<file path="src/rtl/bus_monitor_pkg.sv">
// Shared types for the bus monitor: run-state encoding and log entry sizing.
package bus_monitor_pkg;

  typedef enum logic [1:0] {
    ST_RUN     = 2'd0,
    ST_HALT    = 2'd1,
    ST_TIMEOUT = 2'd2
  } state_e;

  // One log entry is {address, data, byte enables}.
  function automatic int log_entry_w(input int addr_w, input int data_w);
    return addr_w + data_w + data_w / 8;
  endfunction

endpackage

</file>
<file path="src/rtl/bus_monitor_if.sv">
// Snooped memory bus plus the log drain port; master = core/consumer side, slave = monitor.
interface bus_monitor_if #(
  parameter int ADDR_W = 32,
  parameter int DATA_W = 32
);
  logic [ADDR_W-1:0]   address;
  logic [DATA_W-1:0]   data_out;
  logic [DATA_W/8-1:0] byte_enable;
  logic                we;

  logic                log_valid;
  logic                log_ready;
  logic [ADDR_W-1:0]   log_addr;
  logic [DATA_W-1:0]   log_data;
  logic [DATA_W/8-1:0] log_be;

  modport master (
    output address, data_out, byte_enable, we, log_ready,
    input  log_valid, log_addr, log_data, log_be
  );

  modport slave (
    input  address, data_out, byte_enable, we, log_ready,
    output log_valid, log_addr, log_data, log_be
  );
endinterface

</file>
<file path="src/rtl/bus_monitor_sync_fifo.sv">
// Synchronous FIFO, registered storage, head visible 1 cycle after push.
// Push is accepted when not full or when a pop happens on the same edge.
module sync_fifo #(
  parameter int WIDTH = 8,
  parameter int DEPTH = 8
) (
  input  logic             clk,
  input  logic             resetn,
  input  logic             push_vld_i,
  input  logic [WIDTH-1:0] push_dat_i,
  output logic             full_o,
  output logic             pop_vld_o,
  input  logic             pop_rdy_i,
  output logic [WIDTH-1:0] pop_dat_o
);
  localparam int AW = $clog2(DEPTH);

  logic [AW:0]      wr_q, wr_d, rd_q, rd_d;
  logic [WIDTH-1:0] mem_q [DEPTH];
  logic             push, pop;

  assign pop_vld_o = (wr_q != rd_q);
  // Pointers carry an extra wrap bit so full and empty are distinguishable.
  assign full_o    = (wr_q[AW] != rd_q[AW]) && (wr_q[AW-1:0] == rd_q[AW-1:0]);
  assign pop_dat_o = mem_q[rd_q[AW-1:0]];

  assign pop  = pop_vld_o && pop_rdy_i;
  assign push = push_vld_i && (!full_o || pop);

  always_comb begin
    wr_d = wr_q;
    rd_d = rd_q;
    if (push) wr_d = wr_q + 1'b1;
    if (pop)  rd_d = rd_q + 1'b1;
  end

  always_ff @(posedge clk) begin
    if (!resetn) begin
      wr_q <= '0;
      rd_q <= '0;
    end else begin
      wr_q <= wr_d;
      rd_q <= rd_d;
    end
  end

  always_ff @(posedge clk) begin
    if (push) mem_q[wr_q[AW-1:0]] <= push_dat_i;
  end

endmodule

</file>
<file path="src/rtl/bus_monitor.sv">
// Bus snooper: sticky halt/timeout flags, RUN cycle counter, MMIO write log with drop counter.
// All outputs registered; flags update the edge after sampling; log drained via valid/ready.
module bus_monitor
  import bus_monitor_pkg::*;
#(
  parameter int                ADDR_W         = 32,
  parameter int                DATA_W         = 32,
  parameter logic [ADDR_W-1:0] HALT_ADDR      = 'h0000_0FFC,
  parameter logic [ADDR_W-1:0] MMIO_MASK      = 'h0000_0800,
  parameter logic [ADDR_W-1:0] MMIO_MATCH     = 'h0000_0800,
  parameter int                LOG_DEPTH      = 8,
  parameter int unsigned       TIMEOUT_CYCLES = 2000,
  parameter int                CNT_W          = 32
) (
  input  logic             clk,
  input  logic             resetn,
  bus_monitor_if.slave     bus,
  output logic             halted,
  output logic             timeout,
  output logic             running,
  output logic [CNT_W-1:0] cycle_count,
  output logic [CNT_W-1:0] drop_count
);
  localparam int EW = log_entry_w(ADDR_W, DATA_W);

  state_e           state_q;
  logic             halted_q, timeout_q, running_q;
  logic [CNT_W-1:0] cycle_q, cycle_d, drop_q, drop_d;
  logic             hit_halt, hit_timeout, in_window, capture, drop;
  logic             fifo_full, fifo_vld, pop;
  logic [EW-1:0]    fifo_dat;

  assign hit_halt    = (bus.address == HALT_ADDR);
  assign hit_timeout = (TIMEOUT_CYCLES != 0) && (cycle_q == CNT_W'(TIMEOUT_CYCLES - 1));
  assign in_window   = ((bus.address & MMIO_MASK) == MMIO_MATCH);
  assign capture     = (state_q == ST_RUN) && bus.we && in_window;
  assign pop         = fifo_vld && bus.log_ready;
  assign drop        = capture && fifo_full && !pop;

  always_comb begin
    cycle_d = cycle_q;
    if (state_q == ST_RUN && !(&cycle_q)) cycle_d = cycle_q + 1'b1;
  end

  always_comb begin
    drop_d = drop_q;
    if (drop && !(&drop_q)) drop_d = drop_q + 1'b1;
  end

  // Halt takes priority when both conditions land on the same edge.
  always_ff @(posedge clk) begin
    if (!resetn) begin
      state_q   <= ST_RUN;
      halted_q  <= 1'b0;
      timeout_q <= 1'b0;
      running_q <= 1'b1;
      cycle_q   <= '0;
    end else begin
      cycle_q <= cycle_d;
      if (state_q == ST_RUN) begin
        if (hit_halt) begin
          state_q   <= ST_HALT;
          halted_q  <= 1'b1;
          running_q <= 1'b0;
        end else if (hit_timeout) begin
          state_q   <= ST_TIMEOUT;
          timeout_q <= 1'b1;
          running_q <= 1'b0;
        end
      end
    end
  end

  always_ff @(posedge clk) begin
    if (!resetn) drop_q <= '0;
    else         drop_q <= drop_d;
  end

  sync_fifo #(
    .WIDTH (EW),
    .DEPTH (LOG_DEPTH)
  ) u_log_fifo (
    .clk        (clk),
    .resetn     (resetn),
    .push_vld_i (capture),
    .push_dat_i ({bus.address, bus.data_out, bus.byte_enable}),
    .full_o     (fifo_full),
    .pop_vld_o  (fifo_vld),
    .pop_rdy_i  (bus.log_ready),
    .pop_dat_o  (fifo_dat)
  );

  assign bus.log_valid = fifo_vld;
  assign {bus.log_addr, bus.log_data, bus.log_be} = fifo_dat;

  assign halted      = halted_q;
  assign timeout     = timeout_q;
  assign running     = running_q;
  assign cycle_count = cycle_q;
  assign drop_count  = drop_q;

endmodule

</file>
<file path="src/flat_wrapper.sv">
// flat-port wrapper written by rule: the top's interface ports become plain ports
module bus_monitor_flat import bus_monitor_pkg::*;
#(
  parameter int                ADDR_W         = 32,
  parameter int                DATA_W         = 32,
  parameter logic [ADDR_W-1:0] HALT_ADDR      = 'h0000_0FFC,
  parameter logic [ADDR_W-1:0] MMIO_MASK      = 'h0000_0800,
  parameter logic [ADDR_W-1:0] MMIO_MATCH     = 'h0000_0800,
  parameter int                LOG_DEPTH      = 8,
  parameter int unsigned       TIMEOUT_CYCLES = 2000,
  parameter int                CNT_W          = 32
)
  (clk, resetn, halted, timeout, running, cycle_count, drop_count, bus_address, bus_data_out, bus_byte_enable, bus_we, bus_log_ready, bus_log_valid, bus_log_addr, bus_log_data, bus_log_be);
  bus_monitor_if #(.ADDR_W(ADDR_W), .DATA_W(DATA_W)) bus_i ();
  input  logic clk;
  input  logic resetn;
  output logic halted;
  output logic timeout;
  output logic running;
  output logic [CNT_W-1:0] cycle_count;
  output logic [CNT_W-1:0] drop_count;
  input wire logic [$bits(bus_i.address)-1:0] bus_address;
  input wire logic [$bits(bus_i.data_out)-1:0] bus_data_out;
  input wire logic [$bits(bus_i.byte_enable)-1:0] bus_byte_enable;
  input wire logic [$bits(bus_i.we)-1:0] bus_we;
  input wire logic [$bits(bus_i.log_ready)-1:0] bus_log_ready;
  output wire logic [$bits(bus_i.log_valid)-1:0] bus_log_valid;
  output wire logic [$bits(bus_i.log_addr)-1:0] bus_log_addr;
  output wire logic [$bits(bus_i.log_data)-1:0] bus_log_data;
  output wire logic [$bits(bus_i.log_be)-1:0] bus_log_be;
  assign bus_i.address = bus_address;
  assign bus_i.data_out = bus_data_out;
  assign bus_i.byte_enable = bus_byte_enable;
  assign bus_i.we = bus_we;
  assign bus_i.log_ready = bus_log_ready;
  assign bus_log_valid = bus_i.log_valid;
  assign bus_log_addr = bus_i.log_addr;
  assign bus_log_data = bus_i.log_data;
  assign bus_log_be = bus_i.log_be;
  bus_monitor #(.ADDR_W(ADDR_W), .DATA_W(DATA_W), .HALT_ADDR(HALT_ADDR), .MMIO_MASK(MMIO_MASK), .MMIO_MATCH(MMIO_MATCH), .LOG_DEPTH(LOG_DEPTH), .TIMEOUT_CYCLES(TIMEOUT_CYCLES), .CNT_W(CNT_W)) u_core (.clk(clk), .resetn(resetn), .bus(bus_i), .halted(halted), .timeout(timeout), .running(running), .cycle_count(cycle_count), .drop_count(drop_count));
endmodule
</file>
<file path="config.mk">
export PLATFORM = ihp-sg13g2
export DESIGN_NAME = bus_monitor_flat
export DESIGN_NICKNAME = d
export VERILOG_FILES = /design/src/rtl/bus_monitor_pkg.sv /design/src/rtl/bus_monitor_if.sv /design/src/rtl/bus_monitor_sync_fifo.sv /design/src/rtl/bus_monitor.sv /design/src/flat_wrapper.sv
export SDC_FILE = /design/constraint.sdc
export NUM_CORES = 1
export LEC_CHECK = 0
export ABC_AREA = 0
export BUFFER_PORTS_ARGS = -buffer_cell sg13g2_buf_2
export CORE_AREA = 30 30 457 460
export DETAILED_ROUTE_END_ITERATION = 10
export DIE_AREA = 0 0 487 490
export GPL_TIMING_DRIVEN = 0
export PLACE_DENSITY = 0.58
export SKIP_CTS_REPAIR_TIMING = 1
export SLEW_MARGIN = 25
export SYNTH_ARGS = -nofsm -noshare
export SYNTH_HDL_FRONTEND = slang
export SYNTH_SLANG_ARGS = --single-unit
</file>
<file path="constraint.sdc">
create_clock -name clk -period 1.85 [get_ports clk]
set_input_delay 0.2775 -clock clk [delete_from_list [all_inputs] [get_ports clk]]
set_output_delay 0.2775 -clock clk [all_outputs]
set_load 0.005 [all_outputs]
</file>
==> impl_metrics.ini, run 1 <==
[floorplanning]
core_um2 = 182300
start_util_pct = 29.81
fp.dieW_um = 487
pin_count = 208
die_area_um2 = 238600
die_y_um = 490
rows = 113
n_tap_cell = 0

[grt]
grt_max_degree = 17
first_global_vias = 19820
metal4_usage_pct = 0
busiest_layer = Metal2
grt_pass1_wl_um = 164500
grt_use_total_pct = 6.169
antenna_found_initial = 5
grt_use_metal3_pct = 11.09
gr-total-overflow = 0
use_metal2_pct = 13.77

[detailed_routing]
wl_um = 115000
via_per_inst = 5.721
wl_per_cell_um = 37.54
vias = 17520
antenna_left = 0
first_iter_violations = 616
firstDrtPassIters = 6
drc = 0

[logic_synthesis]
synth.largest_area_cell = dfrbpq_1
synth_ff_type = dfrbpq_1
avgSynthCellArea_um2 = 26.53
yosysWarningCount = 1
synth_top_area_share_pct = 56.27
synth-seq-cells = 624
syn_area_um2 = 54330
seq_area_frac_synth_pct = 56.27
yosys-top-cells-area = dfrbpq_1 (56%), mux2_1 (21%), mux4_1 (9.5%)
netlist_instances = 2048
ys_types = 37

[clocking]
cts_tree = done
clk_latency_ps = 340
cts_num_sinks = 624
clk_pin_slew_ps = 20
ctsHtreeMaxLevel = 4
clockBufferDepth = 3
cts_buffers = 95
root_buffer = buf_16

[worst_setup_path]
path_class = reg2reg
required_ps = 2070
crit_path_start = u_core.u_log_fifo.wr_q[1]
r2r-start = u_core.u_log_fifo.wr_q[1]
startpoint_type = flip-flop
cp.arrival_ps = 2010
endpoint_kind = flip-flop
critPathMaxFanout = 8

[timing]
maxSlewHeadroom_pct = 85.20
drv_fanout = 1
skew_ps = 8.934
rsz0062_at_grt = true
fin_crit_sh_pct = 96.55
layout_min_cycle_time_ps = 1786
tightest_slew_ps = 371.1
max_freq_mhz = 559.9
finalSetupViolCount = 0
holdWs_ps = 138.5
layout_setup_ws_ps = 63.81
hold_viol = 0
finalMaxSlewViolations = 0

[place]
finalWeightedCongestion = 0.5167
dp_hpwl_um = 86310
io_buffers = 138
dpl_cell_area_um2 = 61150
post-place-ws_ps = -690.1

[layout]
syn2layout_area_growth_pct = 23.54
nFillCells = 10930
final_common_cell = tiehi
layout_common_cells = tiehi (624), mux2_1 (623), dfrbpq_1 (621), buf_2 (199), buf_1 (171)
final_area_um2 = 67110
insertedDiodeCount = 0
fin_nets = 3134
drive_above_1_share_pct = 16.59
fin_util_pct = 36.82

[run_status]
violations = max-fanout violations
outcome = finished, violations left

[pwr]
vdd_drop_max_mv = 6.335
power_density_nw_per_um2 = 527.5
p_leak_nw = 7698

[min_path]
hold_start = bus_address[20]
min_path_type = in2reg

[flow_run]
drv_cap = 0
kinds of logic (layout without fill, tap and decap cells):
group           after synthesis  after routing  synth area share [%]
buf+inv                     283            674                 6.222
flops                       624            624                 56.27
xor+xnor                     15             15                0.4008
other cells                   1            624               0.01336
mux                         761            761                 30.41
simple gates                289            289                 5.364
compound gates               75             75                 1.319
area by class of cell:
| type | count | area (µm²) | share of cell area, % |
|---|---|---|---|
| sequential | 624 | 30570 | 45.56 |
| multi-input combinational | 1140 | 20380 | 30.37 |
| buffer | 257 | 3622 | 5.396 |
| clock buffer | 97 | 4400 | 6.556 |
| tie | 624 | 4529 | 6.748 |
| inverter | 22 | 119.8 | 0.1784 |
| timing repair buffer | 298 | 3487 | 5.196 |
worst max-delay path, stage by stage (launching register included):
cell and delay [ps]:
dfrbpq_1 180, buf_8 70, buf_4 90, xnor2_1 110
and3_2 150, a21o_1 130, buf_8 80, or4_1 220
buf_8 110, buf_8 80, buf_16 70, buf_16 80
buf_16 80, buf_16 80, mux2_1 130
layer usage:
layer	routed length, µm	share of wire [%]	vias up
Metal1	-	-	9468
Metal2	58620	51	7941
Metal3	55790	49	99
Metal4	443	0.39	10
Metal5	108	0.094	-
synthesized netlist by cell type, types with 29 or more instances:
master and n:
buf_2 34, nor2_1 48, and2_1 29, buf_1 123
o21ai_1 34, buf_8 47, mux4_1 136, buf_4 53
mux2_1 625, dfrbpq_1 624, a21oi_1 34, nand4_1 34
state kept, by name, summed over array words and instances, names as in the netlist, named ones only:
name,flops
u_core.u_log_fifo.mem_q,544
u_core.timeout,1
u_core.running,1
u_core.state_q,2
u_core.u_log_fifo.wr_q,4
u_core.halted,1
u_core.cycle_count,32
u_core.drop_count,32
u_core.u_log_fifo.rd_q,4
power by group:
part | switching, W | internal (W)
Sequential | 0.000398 | 0.0199
Combinational | 0.00140 | 0.00194
Clock | 0.00417 | 0.00761
through the flow:
step | total power (W) | TNS [ps] | instances
2_1_floorplan | 0.02245 | 0 | 2671
3_3_place_gp | 0.02358 | -4462 | 2809
3_5_place_dp | 0.02371 | -158740 | 2954
4_1_cts | 0.03556 | -182170 | 3051
5_1_grt | 0.03650 | -647.0 | 3062
6_report | 0.03540 | 0 | 3062
worst paths after layout:
kind,slack (ps),cells after the start,to
worst min-delay path,140,2,u_core.u_log_fifo.mem_q[7][56]
worst max register to register,60,14,u_core.u_log_fifo.mem_q[0][66]
worst max-delay path,60,14,u_core.u_log_fifo.mem_q[0][66]
worst min register to register,290,1,u_core.u_log_fifo.mem_q[1][47]
Note: power is estimated with default switching activity, not from simulation.
==> inputs of run 2 (changes only) <==
--- a/config.mk
+++ b/config.mk
@@ -12,6 +12,7 @@
 export DIE_AREA = 0 0 487 490
 export GPL_TIMING_DRIVEN = 0
 export PLACE_DENSITY = 0.58
+export REMOVE_ABC_BUFFERS = 1
 export SKIP_CTS_REPAIR_TIMING = 1
 export SLEW_MARGIN = 25
 export SYNTH_ARGS = -nofsm -noshare
==> run 2 against run 1 <==
Effect of this change: the run still ends with max-fanout violations unresolved; sequential cell count did not move; worst hold slack improved by 4.9 ps; register-to-register slack improved by 40 ps; largest cell class unchanged.
==> impl_metrics.ini, run 2 (synthesized netlist as in run 1, its figures left out) <==
[run_status]
outcome = finished, violations left
violations = max-fanout violations

[timing]
finalMaxSlewViolations = 0
fin_crit_sh_pct = 94.47
max_freq_mhz = 572.2
skew_ps = 14.50
rsz0062_at_grt = true
drv_fanout = 1
tightest_slew_ps = 456.0
hold_viol = 0
holdWs_ps = 143.4
finalSetupViolCount = 0
setup_tns_ps = 0
layout_min_cycle_time_ps = 1748
maxSlewHeadroom_pct = 81.81

[detailed_routing]
dr_wl_metal3_um = 56960
drc = 0
top_layer_used = Metal5
vias = 17070
wl_um = 112900
firstDrtPassIters = 4
via_per_inst = 5.790
antenna_left = 0
wl_per_cell_um = 38.28
first_iter_violations = 592
dr_wl_metal4_um = 422
metal2_length_um = 55500

[layout]
syn2layout_area_growth_pct = 19.50
multiInputGateArea_um2 = 20390
drive_above_1_share_pct = 16.41
insertedDiodeCount = 0
final_area_um2 = 64920
fin_nets = 3021
layout_common_cells = mux2_1 (625), tiehi (624), dfrbpq_1 (621), buf_2 (261), mux4_1 (136)
final_common_cell = mux2_1
ff_latch_area_um2 = 30570
largest_register_ffs = 544
nFillCells = 11050

[place]
dp_hpwl_um = 83100
finalWeightedCongestion = 0.5123
dpl_cell_area_um2 = 59070
io_buffers = 207

[clocking]
ctsHtreeMaxLevel = 4
clk_latency_ps = 350
cts_buffers = 95
cts_num_sinks = 624
clk_pin_slew_ps = 30
cts_tree = done
root_buffer = buf_16
clockBufferDepth = 3

[worst_setup_path]
required_ps = 2060
endpoint = u_core.u_log_fifo.mem_q[6][63]
path_class = reg2reg
startpoint_type = flip-flop
crit_path_start = u_core.u_log_fifo.wr_q[2]
cp.arrival_ps = 1960
critPathMaxFanout = 8
rrSetupSlack_ps = 100
r2r_cells = 9
endpoint_kind = flip-flop
reg2reg_to = u_core.u_log_fifo.mem_q[6][63]
r2r-start = u_core.u_log_fifo.wr_q[2]

[floorplanning]
start_util_pct = 29.81
die_area_um2 = 238600
pin_count = 208
core_um2 = 182300
rows = 113
die_y_um = 490
n_tap_cell = 0
fp.dieW_um = 487

[pwr]
vdd_drop_max_mv = 9.278
power.total_w = 0.03519
power_density_nw_per_um2 = 542.0
p_leak_nw = 7784

[flow_run]
drv_cap = 0

[grt]
grt_max_degree = 17
gr-total-overflow = 0
grt_pass1_wl_um = 161400
first_global_vias = 19290
antenna_found_initial = 0
grt_use_total_pct = 6.036

[min_path]
min_path_type = in2reg
run 2: worst min-delay path by stage:
stage                                              start                              to  slack (ps)  depth (start not counted)
after global routing                      bus_address[7]  u_core.u_log_fifo.mem_q[0][43]          60                          2
after floorplan           u_core.u_log_fifo.mem_q[4][47]  u_core.u_log_fifo.mem_q[4][47]         260                          1
after global placement    u_core.u_log_fifo.mem_q[2][47]  u_core.u_log_fifo.mem_q[2][47]         280                          1
after CTS                                 bus_address[5]  u_core.u_log_fifo.mem_q[2][41]          20                          2
after detailed placement  u_core.u_log_fifo.mem_q[1][47]  u_core.u_log_fifo.mem_q[1][47]         280                          1
final                                    bus_address[17]  u_core.u_log_fifo.mem_q[0][53]         140                          2
run 2: power by group:
part | total, W | switching, W | internal, W
registers | 0.0203 | 0.000398 | 0.0199
logic | 0.00312 | 0.00127 | 0.00185
clock network | 0.0118 | 0.00418 | 0.00762
total | 0.0352 | 0.00585 | 0.0293
run 2: final cells by class:
type / count / share of cell area [%]
sequential: 624 / 47.09
timing repair buffer: 442 / 7.554
multi-input combinational: 1140 / 31.41
tie: 624 / 6.976
clock buffer: 97 / 6.777
inverter: 22 / 0.1845
run 2: through the flow:
step,std cells,utilization [%],setup slack [ps]
after floorplan,2410,-,-3240
after global placement,2617,31.53,-5534
after detailed placement,2838,32.41,-1023
after CTS,2935,34.82,-1490
after global routing,2949,35.62,-50.95
final,2949,35.62,102.3
run 2: metal layers:
metal | global-route usage (%) | up-vias
Metal3 | 11.34 | 71
Metal2 | 12.88 | 7764
Metal1 | - | 9237
Metal4 | 0 | 2
Metal5 | 0 | -
run 2: worst max-delay path, stage by stage (launching register included):
cell and delay [ps]:
dfrbpq_1 180, buf_2 120, xnor2_1 120, and3_2 150, a21oi_2 130, and3_2 210
buf_8 100, buf_2 190, buf_2 230, mux2_1 200
